==> config.mk <==
export PLATFORM = asap7
export DESIGN_NAME = ethernet_tx
export DESIGN_NICKNAME = d
export VERILOG_FILES = /design/src/rtl/ethernet_pkg.sv /design/src/rtl/ethernet_tx_crc32_byte.sv /design/src/rtl/ethernet_tx.sv
export SDC_FILE = /design/constraint.sdc
export NUM_CORES = 1
export LEC_CHECK = 0
export BUFFER_PORTS_ARGS = -buffer_cell BUFx4_ASAP7_75t_R
export CAP_MARGIN = 0
export CORE_UTILIZATION = 40
export CORNER = BC
export DETAILED_ROUTE_END_ITERATION = 8
export PLACE_DENSITY = 0.66
export SLEW_MARGIN = 10
export SYNTH_ARGS = -nofsm -noshare
export SYNTH_HDL_FRONTEND = slang
export SYNTH_HIERARCHICAL = 1
export SYNTH_MINIMUM_KEEP_SIZE = 0
export SYNTH_SLANG_ARGS = --single-unit
==> constraint.sdc <==
# times in ps, capacitances in fF
create_clock -name eth_tx_clk -period 275 [get_ports eth_tx_clk]
set_clock_uncertainty 10 [all_clocks]
set_input_delay 13.75 -clock eth_tx_clk [delete_from_list [all_inputs] [get_ports eth_tx_clk]]
set_output_delay 13.75 -clock eth_tx_clk [all_outputs]
set_load 1 [all_outputs]
==> src/rtl/ethernet_pkg.sv <==
// Shared Ethernet definitions for the MII transmit and receive framers.
package ethernet_pkg;

    typedef enum logic [2:0] {
        IDLE,
        PREAMBLE,
        PAYLOAD,
        PAD,
        FCS,
        IFG
    } tx_state_t;

    localparam logic [3:0]  PREAMBLE_NIBBLE  = 4'h5;
    localparam logic [3:0]  SFD_NIBBLE       = 4'hD;
    localparam logic [31:0] CRC_POLY         = 32'hEDB88320;
    localparam logic [31:0] CRC_INIT         = 32'hFFFFFFFF;

    localparam int unsigned BYTE_CNT_W       = 11;
    localparam int unsigned PREAMBLE_NIBBLES = 16;
    localparam int unsigned FCS_NIBBLES      = 8;

endpackage

==> src/rtl/ethernet_tx_crc32_byte.sv <==
// Combinational reflected CRC-32 update over one byte, LSB first.
import ethernet_pkg::*;

module crc32_byte (
    input  logic [31:0] crc,
    input  logic [7:0]  data,
    output logic [31:0] crc_next_c
);

    always_comb begin
        crc_next_c = crc ^ {24'h000000, data};
        for (int i = 0; i < 8; i++) begin
            crc_next_c = crc_next_c[0] ? ((crc_next_c >> 1) ^ CRC_POLY) : (crc_next_c >> 1);
        end
    end

endmodule

==> src/rtl/ethernet_tx.sv <==
// MII transmit framer: preamble/SFD, payload, optional padding, CRC-32 FCS and
// inter-frame gap, driven from a byte valid/ready/last stream.
import ethernet_pkg::*;

module ethernet_tx #(
    parameter bit          PAD_EN      = 1'b1,
    parameter int unsigned MIN_BYTES   = 60,
    parameter int unsigned IFG_NIBBLES = 24
) (
    input  logic       eth_tx_clk,
    input  logic       rst,
    input  logic [7:0] tx_byte,
    input  logic       tx_byte_valid,
    input  logic       tx_byte_last,
    output logic       tx_byte_ready,
    output logic [3:0] eth_txd,
    output logic       eth_tx_en,
    output logic       eth_txerr,
    output logic       tx_underflow
);

    localparam int unsigned CNT_W = 16;
    localparam logic [BYTE_CNT_W-1:0] MIN_CNT = BYTE_CNT_W'(MIN_BYTES);
    // The IDLE cycle that follows IFG supplies the final gap nibble.
    localparam logic [CNT_W-1:0] IFG_LAST = CNT_W'((IFG_NIBBLES > 1) ? (IFG_NIBBLES - 2) : 0);

    tx_state_t             state;
    logic [CNT_W-1:0]      nib_cnt;
    logic [BYTE_CNT_W-1:0] byte_cnt;
    logic [31:0]           crc;
    logic [7:0]            cur_byte;
    logic                  cur_last;
    logic                  half;

    logic [7:0]            crc_data_c;
    logic [31:0]           crc_next_c;
    logic [31:0]           fcs_c;
    logic [3:0]            fcs_nibble_c;
    logic [BYTE_CNT_W-1:0] byte_cnt_inc_c;

    assign crc_data_c     = (state == PAD) ? 8'h00 : tx_byte;
    assign fcs_c          = ~crc;
    assign fcs_nibble_c   = fcs_c[{nib_cnt[2:0], 2'b00} +: 4];
    assign byte_cnt_inc_c = (&byte_cnt) ? byte_cnt : byte_cnt + BYTE_CNT_W'(1);

    crc32_byte u_crc (
        .crc        (crc),
        .data       (crc_data_c),
        .crc_next_c (crc_next_c)
    );

    // Outputs are computed one edge ahead so every MII pin comes straight from a flop.
    always_ff @(posedge eth_tx_clk) begin
        if (rst) begin
            state         <= IDLE;
            nib_cnt       <= '0;
            byte_cnt      <= '0;
            crc           <= CRC_INIT;
            cur_byte      <= '0;
            cur_last      <= 1'b0;
            half          <= 1'b0;
            eth_txd       <= '0;
            eth_tx_en     <= 1'b0;
            eth_txerr     <= 1'b0;
            tx_byte_ready <= 1'b0;
            tx_underflow  <= 1'b0;
        end else begin
            eth_txerr     <= 1'b0;
            tx_underflow  <= 1'b0;
            tx_byte_ready <= 1'b0;
            unique case (state)
                IDLE: begin
                    eth_tx_en <= 1'b0;
                    eth_txd   <= '0;
                    nib_cnt   <= '0;
                    byte_cnt  <= '0;
                    crc       <= CRC_INIT;
                    half      <= 1'b0;
                    cur_last  <= 1'b0;
                    if (tx_byte_valid) begin
                        state <= PREAMBLE;
                    end
                end
                PREAMBLE: begin
                    eth_tx_en <= 1'b1;
                    if (nib_cnt == CNT_W'(PREAMBLE_NIBBLES - 1)) begin
                        eth_txd       <= SFD_NIBBLE;
                        tx_byte_ready <= 1'b1;
                        half          <= 1'b0;
                        state         <= PAYLOAD;
                    end else begin
                        eth_txd <= PREAMBLE_NIBBLE;
                        nib_cnt <= nib_cnt + CNT_W'(1);
                    end
                end
                PAYLOAD: begin
                    eth_tx_en <= 1'b1;
                    if (!half) begin
                        // Ready was high last cycle; a missing byte aborts the frame.
                        if (tx_byte_valid) begin
                            cur_byte <= tx_byte;
                            cur_last <= tx_byte_last;
                            eth_txd  <= tx_byte[3:0];
                            crc      <= crc_next_c;
                            byte_cnt <= byte_cnt_inc_c;
                            half     <= 1'b1;
                        end else begin
                            eth_txd      <= '0;
                            eth_txerr    <= 1'b1;
                            tx_underflow <= 1'b1;
                            nib_cnt      <= '0;
                            state        <= IFG;
                        end
                    end else begin
                        eth_txd <= cur_byte[7:4];
                        half    <= 1'b0;
                        if (cur_last) begin
                            nib_cnt <= '0;
                            state   <= (PAD_EN && (byte_cnt < MIN_CNT)) ? PAD : FCS;
                        end else begin
                            tx_byte_ready <= 1'b1;
                        end
                    end
                end
                PAD: begin
                    eth_tx_en <= 1'b1;
                    eth_txd   <= '0;
                    if (!half) begin
                        crc      <= crc_next_c;
                        byte_cnt <= byte_cnt_inc_c;
                        half     <= 1'b1;
                    end else begin
                        half <= 1'b0;
                        if (byte_cnt >= MIN_CNT) begin
                            nib_cnt <= '0;
                            state   <= FCS;
                        end
                    end
                end
                FCS: begin
                    eth_tx_en <= 1'b1;
                    eth_txd   <= fcs_nibble_c;
                    if (nib_cnt == CNT_W'(FCS_NIBBLES - 1)) begin
                        nib_cnt <= '0;
                        state   <= IFG;
                    end else begin
                        nib_cnt <= nib_cnt + CNT_W'(1);
                    end
                end
                IFG: begin
                    eth_tx_en <= 1'b0;
                    eth_txd   <= '0;
                    if (nib_cnt >= IFG_LAST) begin
                        state <= IDLE;
                    end else begin
                        nib_cnt <= nib_cnt + CNT_W'(1);
                    end
                end
                default: state <= IDLE;
            endcase
        end
    end

endmodule

==> asap7_excerpts/config.mk <==
# From asap7/config.mk (excerpt)
# The design's config.mk overrides what is set with ?=.
export DONT_USE_CELLS          = *x1p*_ASAP7* *xp*_ASAP7*
export DONT_USE_CELLS          += SDF* ICG*
export IO_PLACER_H             ?= M4
export IO_PLACER_V             ?= M5
export PLACE_DENSITY ?= 0.60
export MIN_ROUTING_LAYER       ?= M2
export MIN_CLK_ROUTING_LAYER   ?= M4
export MAX_ROUTING_LAYER       ?= M7
==> asap7_excerpts/tech.lef <==
# From asap7/lef/asap7_tech_1x_201209.lef (excerpt)
LAYER M2
  TYPE ROUTING ;
  DIRECTION HORIZONTAL ;
  WIDTH 0.018 ;
  PITCH 0.045 0.036 ;
END M2
LAYER M3
  TYPE ROUTING ;
  DIRECTION VERTICAL ;
  PITCH 0.036 ;
  WIDTH 0.018 ;
END M3
LAYER M4
  TYPE ROUTING ;
  DIRECTION HORIZONTAL ;
  PITCH 0.048 ;
  WIDTH 0.024 ;
END M4
LAYER M5
  TYPE ROUTING ;
  DIRECTION VERTICAL ;
  PITCH 0.048 ;
  WIDTH 0.024 ;
END M5
LAYER M6
  TYPE ROUTING ;
  DIRECTION HORIZONTAL ;
  PITCH 0.064 ;
  WIDTH 0.032 ;
END M6
LAYER M7
  TYPE ROUTING ;
  DIRECTION VERTICAL ;
  PITCH 0.064 ;
  WIDTH 0.032 ;
  TYPE ROUTING ;
  DIRECTION VERTICAL ;
END M7
# From asap7/lef/asap7sc7p5t_28_R_1x_220121a.lef (excerpt)
SITE asap7sc7p5t
  CLASS CORE ;
  SIZE 0.054 BY 0.270 ;
END asap7sc7p5t
==> asap7_excerpts/setRC.tcl <==
# From asap7/setRC.tcl (excerpt)
# Resistance in kohm and capacitance in fF, per um of wire. Final timing uses extracted values instead.
set_layer_rc -layer M2 -resistance 4.62311E-02 -capacitance 1.84542E-01
set_layer_rc -layer M3 -resistance 3.63251E-02 -capacitance 1.53955E-01
set_layer_rc -layer M4 -resistance 2.03083E-02 -capacitance 1.89434E-01
set_layer_rc -layer M5 -resistance 1.93005E-02 -capacitance 1.71593E-01
set_layer_rc -layer M6 -resistance 1.18619E-02 -capacitance 1.76146E-01
set_layer_rc -layer M7 -resistance 1.25311E-02 -capacitance 1.47030E-01
set_wire_rc -signal -resistance 3.23151E-02 -capacitance 1.73323E-01
set_wire_rc -clock -resistance 5.13971E-02 -capacitance 1.44549E-01
==> asap7_excerpts/cells.lib <==
/* An excerpt, not the whole library; the values are those that the flow read. Cells: for some kinds
   of gate, the type with the most instances after synthesis. It also covers part of the worst setup
   path after layout. Some of that path's arcs have their delay table, in full. Further tables are
   examples, with their first few index points only. All files have the units and conditions of the
   first. Other cells, attributes and tables are omitted. */
/* asap7/lib/NLDM/asap7sc7p5t_INVBUF_RVT_FF_nldm_220122.lib.gz */
library (asap7sc7p5t_INVBUF_RVT_FF_nldm_211120) {
  delay_model : table_lookup;
  capacitive_load_unit (1,ff);
  leakage_power_unit : "1pW";
  time_unit : "1ps";
  voltage_unit : "1V";
  nom_temperature : 0;
  nom_voltage : 0.77;
  operating_conditions (PVT_0P77V_0C) {
    process : 1;
    temperature : 0;
    voltage : 0.77;
  }
  lu_table_template (delay_template_7x7_x1) {
    variable_1 : input_net_transition;
    variable_2 : total_output_net_capacitance;
  }
  cell (INVx1_ASAP7_75t_R) {
    area : 0.04374;
    leakage_power () {
      value : 32.6162;
    }
    pin (Y) {
      direction : output;
      function : "!A";
      max_capacitance : 46.08;
    }
    pin (A) {
      direction : input;
      capacitance : 0.683716;
    }
  }
  cell (INVx2_ASAP7_75t_R) {
    area : 0.05832;
    pin (Y) {
      direction : output;
      function : "!A";
      max_capacitance : 92.16;
      timing () {
        related_pin : "A";
        timing_sense : negative_unate;
        timing_type : combinational;
        cell_fall (delay_template_7x7_x1) {
          index_1 ("5, 10, 20, 40, 80, 160, 320");
          index_2 ("1.44, 2.88, 5.76, 11.52, 23.04, 46.08, 92.16");
          values ( \
            "4.47426, 6.20442, 9.5891, 16.3103, 29.6125, 56.3383, 109.688", \
            "5.5889, 7.70026, 11.1566, 17.8942, 31.1912, 57.9566, 111.218", \
            "7.02784, 9.84565, 14.151, 21.0103, 34.3626, 60.9401, 114.352", \
            "8.81972, 12.6278, 18.3764, 26.9845, 40.8532, 67.3162, 120.692", \
            "10.8972, 15.9492, 23.5895, 35.3561, 52.8341, 80.2448, 133.61", \
            "13.0908, 19.7824, 30.0078, 45.5245, 69.041, 104.484, 160.105", \
            "14.6247, 23.7224, 37.5652, 58.4144, 90.0868, 136.842, 207.862" \
          );
        }
      }
    }
    pin (A) {
      direction : input;
      capacitance : 1.32045;
    }
  }
}
/* asap7/lib/NLDM/asap7sc7p5t_SIMPLE_RVT_FF_nldm_211120.lib.gz */
library (asap7sc7p5t_SIMPLE_RVT_FF_nldm_250407) {
  lu_table_template (delay_template_7x7) {
    variable_1 : input_net_transition;
    variable_2 : total_output_net_capacitance;
  }
  cell (NAND2x1_ASAP7_75t_R) {
    area : 0.08748;
    cell_leakage_power : 73.0228;
    leakage_power () {
      value : 73.0228;
    }
    pin (Y) {
      direction : output;
      function : "(!A) + (!B)";
      max_capacitance : 46.08;
    }
    pin (A) {
      direction : input;
      capacitance : 1.07898;
    }
    pin (B) {
      direction : input;
      capacitance : 1.08055;
    }
  }
  cell (OR3x2_ASAP7_75t_R) {
    area : 0.10206;
    pin (Y) {
      direction : output;
      function : "(A) + (B) + (C)";
      max_capacitance : 92.16;
      timing () {
        related_pin : "A";
        timing_sense : positive_unate;
        timing_type : combinational;
        cell_fall (delay_template_7x7) {
          index_1 ("5, 10, 20, 40, 80, 160, 320");
          index_2 ("1.44, 2.88, 5.76, 11.52, 23.04, 46.08, 92.16");
          values ( \
            "22.7368, 25.6574, 30.3851, 38.3175, 52.4881, 79.5631, 133.181", \
            "23.9562, 26.8677, 31.597, 39.5291, 53.6926, 80.7688, 134.41", \
            "26.8068, 29.7121, 34.4338, 42.3575, 56.557, 83.638, 137.268", \
            "32.2855, 35.246, 39.9826, 47.9098, 62.1098, 89.1965, 142.821", \
            "40.2805, 43.2826, 48.1743, 56.2906, 70.7073, 97.8667, 151.453", \
            "52.152, 55.3652, 60.4281, 68.5809, 82.9737, 110.359, 164.051", \
            "70.3984, 73.9392, 79.4132, 87.9408, 102.48, 129.606, 183.379" \
          );
        }
      }
    }
    pin (A) {
      direction : input;
      capacitance : 0.654571;
    }
    pin (B) {
      direction : input;
      capacitance : 0.613134;
    }
    pin (C) {
      direction : input;
      capacitance : 0.643408;
    }
  }
}
/* asap7/lib/NLDM/asap7sc7p5t_SEQ_RVT_FF_nldm_220123.lib */
library (asap7sc7p5t_SEQ_RVT_FF_nldm_220123) {
  power_lut_template (passive_power_template_7x1) {
    variable_1 : input_transition_time;
  }
  cell (DFFHQNx1_ASAP7_75t_R) {
    area : 0.2916;
    leakage_power () {
      value : 150.698;
    }
    pin (QN) {
      direction : output;
      function : "IQN";
      max_capacitance : 46.08;
    }
    pin (CLK) {
      direction : input;
      capacitance : 0.52201;
      internal_power () {
        when : "(!D * !QN)";
        fall_power (passive_power_template_7x1) {
          index_1 ("5, 10, 20");
          values ( \
            "0.729938, 0.724046, 0.718802" \
          );
        }
      }
    }
    pin (D) {
      direction : input;
      capacitance : 0.62135;
    }
    ff (IQN,IQNN) {
      clocked_on : "CLK";
      next_state : "!D";
    }
  }
}
# Yosys cells after proc, flatten, opt, wreduce, memory -nomap -nowiden
# Cells that the tools add are included.
[totals]
ff_bits = 79
wordCells = 123
output_inout_bits = 8
[classes]
magnitude_cmp = 3
n_reduce_logical = 18
n_shift = 1
n_mux = 56
bitwise_logic = 12
add_sub_neg = 2
n_eq_ne = 20
[op_table]
columns = ["operator", "n"]
rows = [
  ["32-bit 2-to-1 mux", 11],
  ["16-bit 2-to-1 mux", 8],
  ["13-bit NOT with 14-bit output", 8],
  ["16-bit case mux with 6 select lines", 1],
  ["32-bit case mux with 3 select lines", 1],
  ["11-bit 2-to-1 mux", 4],
  ["11-bit case mux with 3 select lines", 1],
  ["32-bit NOT", 1],
  ["32-bit by 6-bit indexed part select with 4-bit output", 1],
  ["32-bit by 8-bit XOR with 32-bit output", 1],
  ["3-bit 2-to-1 mux", 10],
  ["2-bit != test, second input constant", 10],
  ["3-bit case mux with 6 select lines", 1],
  ["16-bit by 1-bit adder with 16-bit output, second input constant", 1],
  ["16-bit by 3-bit == test with 1-bit output, second input constant", 1],
  ["16-bit by 4-bit == test with 1-bit output, second input constant", 1],
  ["16-bit by 5-bit greater-or-equal comparator with 1-bit output, second input constant", 1],
  ["4-bit case mux with 4 select lines", 1],
  ["4-bit 2-to-1 mux", 3],
  ["11-bit by 1-bit adder with 11-bit output, second input constant", 1],
  ["11-bit by 6-bit greater-or-equal comparator with 1-bit output, second input constant", 1],
  ["11-bit by 6-bit less-than comparator with 1-bit output, second input constant", 1],
  ["11-bit AND reduction", 1],
  ["1-bit 2-to-1 mux", 10],
  ["22 further kinds", 32],
]

# Logic depth before layout (Yosys ltp)
[depth]
depth_word = 22
mapped_depth = 12

# Cells and area by module
# The synthesis kept the hierarchy.
[by_module_without_submodules]
columns = ["module", "area_each_um2", "cells_per_inst", "n_inst", "seq_area_each_um2"]
rows = [
  ["ethernet_tx", 65.231, 564, 1, 21.870],
  ["crc32_byte", 11.897, 75, 1, 0.000],
]

# Least setup slack after synthesis
# No wires, ideal clock.
[synth_timing]
kind = "register to register"
startpoint = "reg state[0]"
endpoint = "reg crc[18]"
t_required_ps = 249.9
slack_ps = -36.8
path_buffers = 2
setup_ps = 15.1
stages_incl_launch_ff = 13
arrival_ps = 286.7
cell_sequence = "DFFHQNx1 > BUFx2 > OR3x1 > BUFx2 > AND2x2 > XNOR2x2 > XNOR2x1 > XNOR2x1 > XOR2x2 > XNOR2x1 > NAND2x1 > OA211x2 > INVx1"
[synth_between]
elab_cells_between_ends = 27
[synth_lines]
columns = ["item", "line", "rtl"]
rows = [
  ["start: declaration", "ethernet_tx.sv:27", "tx_state_t state;"],
  ["start signal: assignment", "ethernet_tx.sv:119", "state <= (PAD_EN && (byte_cnt < MIN_CNT)) ? PAD : FCS;"],
  ["3-bit by 2-bit == test with 1-bit output *", "ethernet_tx.sv:41", "assign crc_data_c = (state == PAD) ? 8'h00 : tx_byte;"],
  ["8-bit 2-to-1 mux *", "ethernet_tx.sv:41", ""],
  ["net crc_data_c[0]", "ethernet_tx.sv:35", "logic [7:0] crc_data_c;"],
  ["32-bit by 8-bit XOR with 32-bit output *", "ethernet_tx_crc32_byte.sv:11", "crc_next_c = crc ^ {24'h000000, data};"],
  ["32-bit 2-to-1 mux * (8 in series)", "ethernet_tx_crc32_byte.sv:13", "crc_next_c = crc_next_c[0] ? ((crc_next_c >> 1) ^ CRC_POLY) : (crc_next_c >> 1);"],
  ["net crc_next_c[18]", "ethernet_tx.sv:36", "logic [31:0] crc_next_c;"],
  ["32-bit 2-to-1 mux", "ethernet_tx.sv:100", "if (tx_byte_valid) begin"],
  ["32-bit 2-to-1 mux", "ethernet_tx.sv:98", "if (!half) begin"],
  ["32-bit case mux with 3 select lines *", "ethernet_tx.sv:71", "unique case (state)"],
  ["end signal: assignment", "ethernet_tx.sv:104", "crc <= crc_next_c;"],
  ["end signal: assignment", "ethernet_tx.sv:129", "crc <= crc_next_c;"],
  ["end: declaration", "ethernet_tx.sv:30", "logic [31:0] crc;"],
]
# The timed path passes the listed nets; every way through them passes the cells marked *. The select of a mux whose other input is x is not followed.
# A chain may end at the register's enable or synchronous reset.

# Final worst setup path
[layout_timing]
startpoint = "reg state[2]"
endpoint = "reg crc[14]"
[layout_between]
elab_chain_len = 17
elab_cells_between_ends = 26
[layout_lines]
columns = ["item", "line"]
rows = [
  ["3-bit by 2-bit == test with 1-bit output *", "ethernet_tx.sv:41"],
  ["8-bit 2-to-1 mux *", "ethernet_tx.sv:41"],
  ["net crc_data_c[0]", "ethernet_tx.sv:35"],
  ["32-bit by 8-bit XOR with 32-bit output *", "ethernet_tx_crc32_byte.sv:11"],
  ["32-bit 2-to-1 mux *", "ethernet_tx_crc32_byte.sv:13"],
  ["13-bit NOT with 14-bit output (no line)", "n/a"],
  ["32-bit 2-to-1 mux *", "ethernet_tx_crc32_byte.sv:13"],
  ["13-bit NOT with 14-bit output (no line)", "n/a"],
  ["32-bit 2-to-1 mux * (4 in series)", "ethernet_tx_crc32_byte.sv:13"],
  ["13-bit NOT with 14-bit output (no line)", "n/a"],
  ["32-bit 2-to-1 mux * (2 in series)", "ethernet_tx_crc32_byte.sv:13"],
  ["net crc_next_c[14]", "ethernet_tx.sv:36"],
  ["32-bit 2-to-1 mux", "ethernet_tx.sv:100"],
  ["32-bit 2-to-1 mux", "ethernet_tx.sv:98"],
  ["32-bit case mux with 3 select lines *", "ethernet_tx.sv:71"],
]
# Marks and branches as above.

# Cells and area after synthesis, for the excerpt's cell types
[synth_cells_by_type]
columns = ["cell", "n", "area_um2"]
rows = [
  ["INVx1", 100, 4.374],
  ["DFFHQNx1", 75, 21.870],
  ["NAND2x1", 63, 5.511],
  ["OR3x2", 1, 0.102],
  ["types not in the excerpt (34)", 400, 45.271],
  ["all cells", 639, 77.128],
]

# Slew, load and delay along the final worst setup path
# With extracted wires. A load is pins plus wire; the timer also models wire resistance, so a delay can differ from the table's value at that load.
[layout_launch]
kind = "register to register"
launch_clock_arrival_ps = 46.9
[layout_arcs]
columns = ["cell", "pins", "edge_in_out", "wire_delay_in_ps", "input_transition_ps", "fanout", "output_load_fF", "arc_delay_ps"]
rows = [
  ["DFFHQNx1", "CLK -> QN", "rise -> rise", 0.0, 16.8, 2, 2.19, 43.2],
  ["INVx2", "A -> Y", "rise -> fall", 0.1, 22.1, 3, 2.32, 9.0],
  ["OR3x2", "A -> Y", "fall -> fall", 0.1, 11.1, 5, 5.33, 30.7],
  ["AND2x4", "B -> Y", "fall -> fall", 0.9, 21.4, 1, 1.42, 17.4],
  ["XNOR2x2", "A -> Y", "fall -> rise", 0.2, 5.6, 3, 3.71, 24.2],
  ["BUFx3", "A -> Y", "rise -> rise", 0.3, 15.8, 5, 5.98, 19.2],
  ["XNOR2x2", "B -> Y", "rise -> rise", 0.4, 15.6, 2, 2.09, 24.2],
  ["XNOR2x2", "B -> Y", "rise -> fall", 0.1, 10.9, 2, 2.37, 27.5],
  ["XNOR2x2", "A -> Y", "fall -> rise", 0.2, 11.1, 1, 1.20, 21.7],
  ["NAND2x1", "A -> Y", "rise -> fall", 0.1, 8.1, 1, 0.51, 5.7],
  ["OA211x2", "B -> Y", "fall -> fall", 0.0, 11.6, 1, 0.90, 26.6],
  ["INVx1", "A -> Y", "fall -> rise", 0.1, 10.7, 1, 0.77, 6.9],
]
[layout_path_end]
arrival_ps = 305.7
t_required_ps = 305.2
slack_ps = -0.5

==> results.toml <==
[logic_synthesis]
synth_nets = 651
synth_common_cells = "INVx1, DFFHQNx1, NAND2x1"
synthesis.area_per_instance_sq_um = 0.121
yosysUniqueCellTypes = 38
synth_area_sq_um = 77.1
syn-instance-count = 639
synthTopCellsByArea = "DFFHQNx1, XNOR2x2, OA211x2"
ys_async_sr_fraction = 0
synth_warnings = 33
synth-seq-cells = 75
yosysMostFrequentCell = "INVx1"
synth-seq-area-share = 0.284
ys.flop_type = "DFFHQNx1"
synth_top_area_cell = "DFFHQNx1"
yosys.area.top_type_share = 0.284

[floorplanning]
die_h_um = 15.9
initial_core_util = 0.405
die_area_sq_um = 252
pin_count = 20
die_width_um = 15.9
core_area_sq_um = 190
rows = 51

[route]
wl_per_cell_um = 2.10
m3_length_um = 815
vias_per_cell = 7.22
dr.pass1.iters = 4
wl_m2_um = 689
via_count = 5755
m4RoutedLength_um = 132
first_iter_violations = 117
drc_errors = 0
wirelength_mm = 1.67
antenna_left = 0

[global_route]
grt_max_degree = 37
grt_pass1_vias = 5177
track_usage = 0.0825
grt_pass1_wl_mm = 2.61
grt-ovfl-total = 0

[critical_path]
crit_family = "XOR/XNOR gates"
cp.arrival_ps = 306
critPathMaxStageDelay_ps = 43
crit_type = "register to register"
cp_slowest_cell = "DFFHQNx1"
path_cells = "INVx2 -> OR3x2 -> AND2x4 -> XNOR2x2 -> BUFx3 -> XNOR2x2 -> XNOR2x2 -> XNOR2x2 -> NAND2x1 -> OA211x2 -> INVx1"
cpMostUsedCell = "XNOR2x2"
cp-end-kind = "register"
startpoint_type = "register"
cp_data_required_time_ps = 305
path_buf_inv = 3
path_max_fanout = 5
crit_start = "state[2]"
reg2reg_from = "state[2]"

[clocking]
cts_htree_levels = 3
clkLatencyLatePin_ps = 49
cts_buffers = 9
clockRootBuffer = "BUFx4"
clk_pin_slew_worst_paths_ps = 18
cts_buffer_depth = 2
postCtsSetupRepairBufs = 0
cts_num_sinks = 75
cts_tree = "built"

[timing]
fmax_mhz = 3630
period_needed_ps = 276
drv_slew = 0
fin_crit_sh = 1.00
hold_viol = 0
worst_pin_slew_ps = 93.8
setup-violations-final = 1
rsz0062_at_grt = "yes"
setup-tns-final_ps = -0.505
worst_slack_ps = -0.505
relSlewSlack = 0.707

[cells_and_area]
multi_input_area_sq_um = 48.3
nets = 703
fillers = 962
area_delta_synth_final_pct = 11.6
drive_gt1_frac = 0.401
seqCellArea_sq_um = 21.9
antenna_cells = 0

[place]
place.gp.congestion = 0.597
dpl_worst_slack_ps = -16.0
hpwlAfterDp_mm = 1.22
port_buffers = 19

[min_path]
holdCritStartpoint = "tx_byte_valid"
hp-class = "primary input to register"

[job]
max-cap-violations = 0

[power_and_ir_drop]
cellLeakagePower_uw = 0.0593
max-vdd-ir-drop_mv = 13.3
p_per_area_mw_per_mm2 = 40700

[status]
violations = "negative setup slack"
status = "finished, violations left"
## routing by layer
metal	global-route usage	share of wire
M2	0.202	0.41
M3	0.162	0.49
M4	0.0181	0.079
M5	0.0196	0.021
M6	0	0
M7	0	0
## cell usage in the layout (no fill, tap or decap), drive strengths merged, types with 17 or more instances in the layout
master / count
NAND2: 63
AO21: 23
OA211: 48
OR2: 17
INV: 102
OR3: 41
AND2: 21
AND3: 18
XNOR2: 67
OA21: 20
BUF: 91
DFFHQN: 75
## layout make-up
cell class | instances | share of cell area
clock inverters | 2 | 0.00169
well taps | 102 | 0.0346
inverters | 100 | 0.0512
flip-flops and latches | 75 | 0.254
repair buffers | 78 | 0.0825
multi-input cells | 427 | 0.561
clock buffers | 13 | 0.0146
## worst min-delay path: stages
cell and delay [ps]:
BUFx2 10, BUFx4 18, BUFx2 13, OR5x1 13
INVx1 5
## per-stage QoR
step           power (uW)  instance area (sq um)   util  hold WS, ps  cells
6_report             3510                   86.1  0.452         2.38    797
5_1_grt              3620                   86.1  0.452        0.531    797
4_1_cts              3510                   86.0  0.452        0.422    797
3_5_place_dp         3250                   83.4  0.438         30.1    765
3_3_place_gp         3240                   83.4  0.438         29.9    765
2_1_floorplan        2850                   77.4      -         11.3    639
## repair_timing
item / CTS / global route
pin swaps: 2 / 0
resized for setup: 1 / 2
hold buffers: 16 / 0
setup endpoints to repair: 16 / 11
endpoints found under the hold margin: 20 / 0
gates cloned: 1 / 0
## report_power, final
group | internal, uW | switching (uW) | total (uW)
clock | 104 | 148 | 253
sequential | 555 | 59.9 | 615
combinational | 1510 | 1130 | 2640
## registers in the layout, indices dropped and copies added, names as in the netlist, 3 cells and up
signal,cells
nib_cnt,16
eth_txd,4
crc,32
cur_byte,4
byte_cnt,11
state,3
## path summary, 6_finish.rpt
kind / endpoint / slack, ps / cells past startpoint
min: tx_underflow / 2 / 5
min reg2reg: eth_txd[3] / 31 / 1
max: crc[14] / -0.5 / 11
max reg2reg: crc[14] / -0.5 / 11
## logic make-up after synthesis
family / synth area share
DFF: 0.284
buffers and inverters: 0.0938
AOI/OAI and AO/OA: 0.209
xor gates and xnor gates: 0.155
and+or+nand+nor: 0.259
Power figures use the tool's default switching activity.
